`config.mk`:
```
export PLATFORM = ihp-sg13g2
export DESIGN_NAME = instr_seq_ctrl
export DESIGN_NICKNAME = d
export VERILOG_FILES = /design/src/rtl/kgp_seq_pkg.sv /design/src/rtl/seq_timeout_cnt.sv /design/src/rtl/instr_seq_ctrl.sv
export SDC_FILE = /design/constraint.sdc
export NUM_CORES = 1
export LEC_CHECK = 0
export BUFFER_PORTS_ARGS = -buffer_cell sg13g2_buf_2
export CAP_MARGIN = 25
export CELL_PAD_IN_SITES_DETAIL_PLACEMENT = 0
export CELL_PAD_IN_SITES_GLOBAL_PLACEMENT = 1
export CORE_AREA = 20 20 83 86
export CTS_BUF_LIST = sg13g2_buf_2 sg13g2_buf_4 sg13g2_buf_8
export CTS_CLUSTER_DIAMETER = 120
export DETAILED_ROUTE_END_ITERATION = 10
export DIE_AREA = 0 0 103 106
export GPL_TIMING_DRIVEN = 1
export PLACE_DENSITY = 0.53
export SLEW_MARGIN = 5
export SYNTH_ARGS = -nofsm -noshare
export SYNTH_HDL_FRONTEND = slang
export SYNTH_SLANG_ARGS = --single-unit
```
`constraint.sdc`:
```
create_clock -name clk -period 1.1 [get_ports clk]
set_input_delay 0 -clock clk [delete_from_list [all_inputs] [get_ports clk]]
set_output_delay 0 -clock clk [all_outputs]
set_load 0.02 [all_outputs]
```
`src/rtl/kgp_seq_pkg.sv`:
```
// Shared definitions for the instruction sequencer: state codes,
// instruction class codes and the memory-wait timeout default.
package kgp_seq_pkg;

    typedef enum logic [2:0] {
        ST_FETCH  = 3'd0,
        ST_DECODE = 3'd1,
        ST_EXEC   = 3'd2,
        ST_MEM    = 3'd3,
        ST_WB     = 3'd4,
        ST_HALT   = 3'd5,
        ST_ERR    = 3'd6
    } seq_state_t;

    localparam logic [2:0] CLS_ALU    = 3'd0;
    localparam logic [2:0] CLS_LOAD   = 3'd1;
    localparam logic [2:0] CLS_STORE  = 3'd2;
    localparam logic [2:0] CLS_BRANCH = 3'd3;
    localparam logic [2:0] CLS_HALT   = 3'd4;

    localparam int SEQ_TIMEOUT_DEF = 16;

endpackage

```
`src/rtl/seq_timeout_cnt.sv`:
```
// Memory-wait watchdog: counts consecutive wait cycles, flags expiry.
// Ports: clk, rst (async active-low), waiting (in), expire (out).
module seq_timeout_cnt #(
    parameter int LIMIT = 16
) (
    input  logic clk,
    input  logic rst,
    input  logic waiting,
    output logic expire
);

    localparam int CW = $clog2(LIMIT + 1);

    logic [CW-1:0] cnt;

    // Expiry fires on the LIMIT-th consecutive wait cycle.
    assign expire = waiting && (cnt == CW'(LIMIT - 1));

    always_ff @(posedge clk or negedge rst) begin
        if (!rst) begin
            cnt <= '0;
        end else if (waiting) begin
            cnt <= cnt + CW'(1);
        end else begin
            cnt <= '0;
        end
    end

endmodule

```
`src/rtl/instr_seq_ctrl.sv`:
```
// Multi-cycle instruction sequencer: FETCH/DECODE/EXEC/MEM/WB/HALT(/ERR).
// Ports: clk, rst (async active-low); in: instr_cls, alu_done, mem_ack,
//   resume; out: mem_req, mem_we, ir_we, reg_we, flags_we, pc_we, alu_go,
//   illegal, err, state_o.
// Option: define SEQ_MEM_TIMEOUT_EN to add the memory-wait timeout and
//   the sticky ERR state; otherwise err is tied low.
module instr_seq_ctrl
    import kgp_seq_pkg::*;
#(
    parameter int TIMEOUT_CYC = SEQ_TIMEOUT_DEF,
    parameter int CLS_W       = 3
) (
    input  logic             clk,
    input  logic             rst,
    input  logic [CLS_W-1:0] instr_cls,
    input  logic             alu_done,
    input  logic             mem_ack,
    input  logic             resume,
    output logic             mem_req,
    output logic             mem_we,
    output logic             ir_we,
    output logic             reg_we,
    output logic             flags_we,
    output logic             pc_we,
    output logic             alu_go,
    output logic             illegal,
    output logic             err,
    output logic [2:0]       state_o
);

    seq_state_t       state;
    seq_state_t       nxt;
    logic [CLS_W-1:0] cls_q;
    logic             run_q;
    logic             exec_wait_q;
    logic             expire;

    logic dec_ill;
    logic dec_halt;
    logic q_alu;
    logic q_load;
    logic q_store;
    logic q_branch;

    assign dec_ill  = int'(instr_cls) > int'(CLS_HALT);
    assign dec_halt = int'(instr_cls) == int'(CLS_HALT);
    assign q_alu    = int'(cls_q) == int'(CLS_ALU);
    assign q_load   = int'(cls_q) == int'(CLS_LOAD);
    assign q_store  = int'(cls_q) == int'(CLS_STORE);
    assign q_branch = int'(cls_q) == int'(CLS_BRANCH);

`ifdef SEQ_MEM_TIMEOUT_EN
    logic waiting;

    assign waiting = run_q && !mem_ack &&
                     ((state == ST_FETCH) || (state == ST_MEM));

    seq_timeout_cnt #(
        .LIMIT(TIMEOUT_CYC)
    ) u_timeout (
        .clk    (clk),
        .rst    (rst),
        .waiting(waiting),
        .expire (expire)
    );
`else
    logic unused_cfg;

    assign expire     = 1'b0;
    assign unused_cfg = (TIMEOUT_CYC == 0);
`endif

    always_comb begin
        nxt = state;
        unique case (state)
            ST_FETCH: begin
                if (run_q && mem_ack) nxt = ST_DECODE;
            end
            ST_DECODE: begin
                if (dec_ill)       nxt = ST_FETCH;
                else if (dec_halt) nxt = ST_HALT;
                else               nxt = ST_EXEC;
            end
            ST_EXEC: begin
                if (alu_done) begin
                    if (q_alu)                 nxt = ST_WB;
                    else if (q_load || q_store) nxt = ST_MEM;
                    else                       nxt = ST_FETCH;
                end
            end
            ST_MEM: begin
                if (mem_ack) nxt = q_load ? ST_WB : ST_FETCH;
            end
            ST_WB:   nxt = ST_FETCH;
            ST_HALT: begin
                if (resume) nxt = ST_FETCH;
            end
            ST_ERR:  nxt = ST_ERR;
            default: nxt = ST_FETCH;
        endcase
        if (expire) nxt = ST_ERR;
    end

    // run_q holds everything quiet until the first edge after reset,
    // so reset alone drives all outputs low asynchronously.
    always_ff @(posedge clk or negedge rst) begin
        if (!rst) begin
            state       <= ST_FETCH;
            cls_q       <= '0;
            run_q       <= 1'b0;
            exec_wait_q <= 1'b0;
        end else begin
            state       <= nxt;
            run_q       <= 1'b1;
            exec_wait_q <= (state == ST_EXEC) && !alu_done;
            if (state == ST_DECODE) cls_q <= instr_cls;
        end
    end

    always_comb begin
        mem_req  = 1'b0;
        mem_we   = 1'b0;
        ir_we    = 1'b0;
        reg_we   = 1'b0;
        flags_we = 1'b0;
        pc_we    = 1'b0;
        alu_go   = 1'b0;
        illegal  = 1'b0;
        err      = 1'b0;
        unique case (state)
            ST_FETCH: begin
                mem_req = run_q;
                ir_we   = run_q && mem_ack;
            end
            ST_DECODE: begin
                illegal = dec_ill;
                pc_we   = dec_ill;
            end
            ST_EXEC: begin
                alu_go = !exec_wait_q;
                pc_we  = alu_done && q_branch;
            end
            ST_MEM: begin
                mem_req = 1'b1;
                mem_we  = q_store;
                pc_we   = mem_ack && q_store;
            end
            ST_WB: begin
                reg_we   = 1'b1;
                pc_we    = 1'b1;
                flags_we = q_alu;
            end
            ST_ERR:  err = 1'b1;
            default: ;
        endcase
    end

    assign state_o = state;

endmodule

```
==> impl_results.md, run 1 <==
* Worst Setup End Kind: output port
* Sequential share of power at 0.459
* Starting DRT DRC Count at 10
* Critical Path RT at 1.10 ns
* Worst path arrival time at 0.97 ns
* Internal power at 0.912 mW
* Ys Warns at 1
* # rows at 16
* Routed vias at 524
* Final Hold Fails at 0
* Total negative setup slack at 0 ns
* Most used flip-flop cell after synthesis: dfrbpq_1
* Worst Skew at 0.00550 ns
* Via density at 5.82
* Status: finished, final reports clean
* Pre-CTS setup slack at 0.125 ns
* Type of the worst setup path: reg2out
* Worst-path fanout max at 7
* Final WL at 2300 um
* VDD IR max at 0.00579 V
* Final Worst Setup Slack at 0.125 ns
* TritonCTS clock tree: built
* DPL Wire Length at 1890 um
* Comb power frac at 0.457
* Slew Limit Fails at 0
* Clk sinks at 8
* Sw Share at 0.350
* TritonCTS Buffers at 3
* GRT Overall Usage at 0.0308
* # diodes at 0
* Syn nets at 73
* Cell taking the most area after synthesis: dfrbpq_1
* Initial antenna violation count at 0
* CP startpoint kind: register
* Max-fanout violation count at 0
* Seq cells post-synth at 8
* Fin crit period at 0.975 ns
* Synth top area cells: dfrbpq_1 38%, mux2_1 7.1%, buf_8 4.6%, nor2_1 4.3%, nor4_1 4.3%
* Gpl congestion at 0.504
* Fin nets at 100
* Syn avg cell area at 15.7 um2
* Fill cells at 267
* Final number of setup-violating endpoints at 0
* Largest net degree at the start of global routing at 9
* Layout area overhead at 21.3%
* Top cell type's share of synthesized area at 0.383
* Vias in the first global route at 590
* Mapped Cells at 65
* Die X at 103 um
* Antenna Nets Post-Route at 0
* Initial Utilization at 0.271
* RSZ-0062 raised after global routing: false
* Layout cell share with drive strength beyond 1 at 0.378
* Worst-margin pin slew at 0.170 ns
* Pre-Repair DR Iteration Count at 4
* H-tree depth at 1
* Register area share after synthesis at 0.383
* Root Driver: buf_2
* DIE HEIGHT at 106 um
* Mapped Area at 0.00102 mm2
* Gr ovfl total at 0
* Pwr/cell area at 1130 mW/mm2
* FMAX at 1030 MHz
* Routed length per instance at 25.6 um
* # port buffers at 19
* Psw at 0.492 mW
* CORE AREA at 0.00377 mm2
* Final period utilization at 0.886
* Worst hold-check path type: in2reg
* Clk slew on worst S/H paths at 0.05 ns
* Most frequent cell after synthesis: dfrbpq_1
* First-pass GRT wire length at 3630 um
* Tapcells at 0
* Die area at 0.0109 mm2
* Leakage dissipation at 161 nW
* Synth top cells by count: 8 x dfrbpq_1, 6 x nor2_1, 4 x inv_1, 4 x mux2_1, 4 x nor4_1
* Slew headroom at 0.932
* Clock group share of total power at 0.084
* Cell variety after synth at 28
* Clk buf depth at 2
* Worst skew pair latency at 0.15 ns
* I/O Pins at 20
* Max Cap Violations at 0
* # DRC at 0
==> registers in the layout (all words and copies together) (netlist names) <==
| signal | cells |
|---|---|
| run_q | 1 |
| exec_wait_q | 1 |
| state_o | 3 |
| cls_q | 3 |
==> path summary, 6_finish.rpt <==
| path | start | end | slack (ns) | cells past startpoint |
|---|---|---|---|---|
| min | instr_cls[2] | cls_q[2] | 0.04 | 3 |
| min in group asynchronous | rst | state_o[1] | 0.10 | 1 |
| min reg2reg | state_o[1] | exec_wait_q | 0.38 | 2 |
| max in group asynchronous | rst | cls_q[0] | 0.97 | 1 |
| max reg2reg | state_o[2] | state_o[1] | 0.17 | 4 |
| max | state_o[0] | pc_we | 0.13 | 6 |
==> worst max-delay path, stage by stage (launching register included) <==
cell and delay [ns]:
dfrbpq_2 0.22, buf_2 0.12, nor2_1 0.07, and2_1 0.10, a221oi_1 0.12, o21ai_1 0.08
buf_2 0.11
==> area by class of cell <==
| class | instances | area (um2) | area share |
|---|---|---|---|
| clock buffers | 3 | 27.2 | 0.0219 |
| repair buffers | 25 | 227 | 0.183 |
| inverters | 4 | 21.8 | 0.0175 |
| tie cells | 1 | 7.26 | 0.00585 |
| multi-input cells | 49 | 562 | 0.453 |
| flip-flops and latches | 8 | 396 | 0.319 |
==> per-layer routing <==
metal | global-route usage | wire length, um
Metal5 | 0 | 0
Metal4 | 0 | 8
Metal3 | 0.0507 | 1100
Metal2 | 0.0763 | 1200
==> stage by stage <==
stage / hold WS, ns / area [um2] / utilization / instances / total power, mW
2_1_floorplan: 0.0581 / 1020 / - / 65 / 1.12
3_3_place_gp: 0.153 / 1160 / 0.308 / 85 / 1.27
3_5_place_dp: 0.148 / 1160 / 0.308 / 85 / 1.26
4_1_cts: 0.0392 / 1210 / 0.320 / 89 / 1.38
5_1_grt: 0.0344 / 1240 / 0.329 / 90 / 1.49
6_report: 0.0396 / 1240 / 0.329 / 90 / 1.40
==> kinds of logic (layout without fill, tap and decap cells) <==
group / count (synthesis) / in the layout / share of synthesized area
compound gates: 13 / 13 / 0.142
xor+xnor: 1 / 1 / 0.0142
buf+inv: 7 / 32 / 0.0816
flops: 8 / 8 / 0.383
mux: 4 / 4 / 0.0709
other cells: 1 / 1 / 0.00709
simple gates: 31 / 31 / 0.301
==> layout by cell type (no fill, tap or decap), types with 2 or more instances in the layout <==
cell type  count
dfrbpq_1       6
mux2_1         4
nand2b_1       3
nor4_1         2
or3_1          2
buf_2         23
inv_1          4
buf_1          4
a22oi_1        2
nor3_1         3
and2_1         3
a21o_1         2
o21ai_1        3
dfrbpq_2       2
nor2_1         6
nor4_2         2
a21oi_1        3
nand2_1        3
==> timing repair <==
item	in CTS	in global routing
endpoints found under the setup margin	0	3
hold buffers	1	0
setup buffers	0	1
endpoints found under the hold margin	1	0
resized for setup	0	5
==> power by group through the flow <==
stage | Clock (mW) | Sequential (mW) | Combinational (mW)
finish | 0.118 | 0.644 | 0.642
detailed placement | 0 | 0.634 | 0.624
floorplan | 0 | 0.624 | 0.499
CTS | 0.122 | 0.629 | 0.628
global placement | 0 | 0.634 | 0.633
global route | 0.132 | 0.656 | 0.702
No activity file was read; power rests on OpenSTA's default activity.
==> run 2: changes to the inputs <==
Settings changed: CORE_AREA 20 20 83 86 to 25 25 88 91, DIE_AREA 0 0 103 106 to 0 0 113 116, SETUP_SLACK_MARGIN set to 0.3.
==> impl_results.md, run 2 (synthesis gave the netlist of run 1 again) <==
* Die area at 0.0131 mm2 (was 0.0109 mm2)
* Metal3 WL at 1130 um (was 1100 um)
* RSZ-0062 raised after global routing: true (was false)
* I/O Pins at 20 (unchanged)
* Leakage dissipation at 167 nW (was 161 nW)
* # rows at 17 (was 16)
* TritonCTS Buffers at 3 (unchanged)
* Most frequent cells in the layout: 26 x buf_2, 11 x buf_1, 5 x nor2_1, 5 x dfrbpq_2 (was 23 x buf_2, 6 x nor2_1, 6 x dfrbpq_1)
* Gpl congestion at 0.503 (was 0.504)
* Max Cap Violations at 0 (unchanged)
* Layout area overhead at 41.3% (was 21.3%)
* TritonCTS clock tree: built (unchanged)
* Root Driver: buf_2 (unchanged)
* Initial Utilization at 0.255 (was 0.271)
* Max-fanout violation count at 0 (unchanged)
* Commonest non-fill, non-tap cell in the layout: buf_2 (unchanged)
* FMAX at 1090 MHz (was 1030 MHz)
* Worst path top cell family by delay: flip-flops (was buffers and inverters)
* Worst skew pair latency at 0.15 ns (about the same)
* Routed length per instance at 24.4 um (was 25.6 um)
* First-pass GRT wire length at 3830 um (was 3630 um)
* Layout cell share with drive strength beyond 1 at 0.457 (was 0.378)
* Highest routing layer actually used: Metal4 (unchanged)
* Clk sinks at 8 (unchanged)
* Worst path arrival time at 0.92 ns (was 0.97 ns)
* Wire length on Metal2 at 1400 um (was 1200 um)
* Slowest cell delay on critical path at 0.21 ns (was 0.22 ns)
* Worst-path cell chain: buf_8 > nand2_2 > nor4_2 > a221oi_1 > o21ai_1 > buf_2 (was buf_2 > nor2_1 > and2_1 > a221oi_1 > o21ai_1 > buf_2)
* Slew Limit Fails at 0 (unchanged)
* VDD IR max at 0.00845 V (was 0.00579 V)
* # port buffers at 19 (unchanged)
* Via density at 5.60 (was 5.82)
* Tapcells at 0 (unchanged)
* Worst-margin pin slew at 0.172 ns (was 0.170 ns)
* Clk buf depth at 2 (unchanged)
* Worst Skew at 0.0000796 ns (was 0.00550 ns)
* Die X at 113 um (was 103 um)
* Vias in the first global route at 623 (was 590)
* Slew headroom at 0.932 (about the same)
* Fin crit period at 0.919 ns (was 0.975 ns)
* Pre-Repair DR Iteration Count at 4 (unchanged)
* Fin nets at 114 (was 100)
* DIE HEIGHT at 116 um (was 106 um)
* Worst-path fanout max at 5 (was 7)
* Status: finished, final reports clean (unchanged)
* Final cell count without fillers at 105 (was 90)
* H-tree depth at 1 (unchanged)
* DPL Wire Length at 1950 um (was 1890 um)
* Total negative setup slack at 0 ns (unchanged)
* Worst hold-check path type: in2reg (unchanged)
* Worst reg2reg path depth at 6 (was 4)
* # diodes at 0 (unchanged)
* Pwr/cell area at 1120 mW/mm2 (was 1130 mW/mm2)
* Final WL at 2560 um (was 2300 um)
* Post-Place Cells at 84 (was 85)
* Routed Metal4 length at 29 um (was 8 um)
* Initial antenna violation count at 0 (unchanged)
* Worst path buffer plus inverter count at 2 (unchanged)
* Routed vias at 588 (was 524)
* Final Hold Fails at 0 (unchanged)
* CP startpoint kind: register (unchanged)
* CORE AREA at 0.00401 mm2 (was 0.00377 mm2)
* Gr ovfl total at 0 (unchanged)
* # DRC at 0 (unchanged)
* Starting DRT DRC Count at 21 (was 10)
* Worst Setup End Kind: output port (unchanged)
* Antenna Nets Post-Route at 0 (unchanged)
* Cell depth of the worst setup path at 6 (unchanged)
* Clk slew on worst S/H paths at 0.05 ns (about the same)
* Final number of setup-violating endpoints at 0 (unchanged)
* Critical Path RT at 1.10 ns (about the same)
* Final period utilization at 0.836 (was 0.886)
* GRT Overall Usage at 0.0267 (was 0.0308)
* Type of the worst setup path: reg2out (unchanged)
* Cell depth of the worst hold path at 2 (was 3)
* Slowest library cell on the worst path: dfrbpq_2 (unchanged)
* Largest net degree at the start of global routing at 9 (unchanged)
-- run 2: changes by cell type in the layout (fill, tap and decap cells not counted), sizes merged --
cell / delta
buf: +15
-- run 2: per-stage QoR --
step	utilization	hold WS, ns	power [mW]	setup slack, ns	instance area [um2]
floorplan	-	0.0581	1.14	0.220	1040
global placement	0.293	0.150	1.27	0.136	1180
detailed placement	0.293	0.150	1.27	0.149	1180
CTS	0.352	0.0371	1.57	0.141	1410
global route	0.361	0.0322	1.72	0.115	1450
finish	0.361	0.0433	1.62	0.181	1450
-- run 2: area by class of cell --
class | instances | area [um2]
timing repair buffer | 39 | 405
sequential | 8 | 401
multi-input combinational | 49 | 575
tie | 1 | 7.26
inverter | 4 | 21.8
fill | 275 | 2560
clock buffer | 4 | 36.3
-- run 2: timing repair --
action,4_1_cts,5_1_grt
gates resized for setup,14,5
setup buffers,15,1
endpoints found under the setup margin,13,15
hold buffers,1,0
endpoints found under the hold margin,1,0
pin swaps,7,5
-- run 2: final timing paths --
check / from / to / slack [ns]
worst max register to register: state_o[0] / state_o[1] / 0.20
worst min-delay path: instr_cls[1] / cls_q[1] / 0.04
min in group asynchronous: rst / state_o[1] / 0.11
worst max-delay path: state_o[0] / pc_we / 0.18
worst min register to register: state_o[0] / state_o[0] / 0.35
max in group asynchronous: rst / exec_wait_q / 0.97
-- run 2: report_power, final --
group	internal, mW	switching [mW]
registers	0.552	0.0816
logic	0.462	0.388
clock network	0.0712	0.0631
total	1.09	0.533
-- run 2: routing by layer --
layer	track usage	up-vias
Metal1	-	311
Metal4	0	0
Metal3	0.0403	12
Metal5	0	-
Metal2	0.0693	265
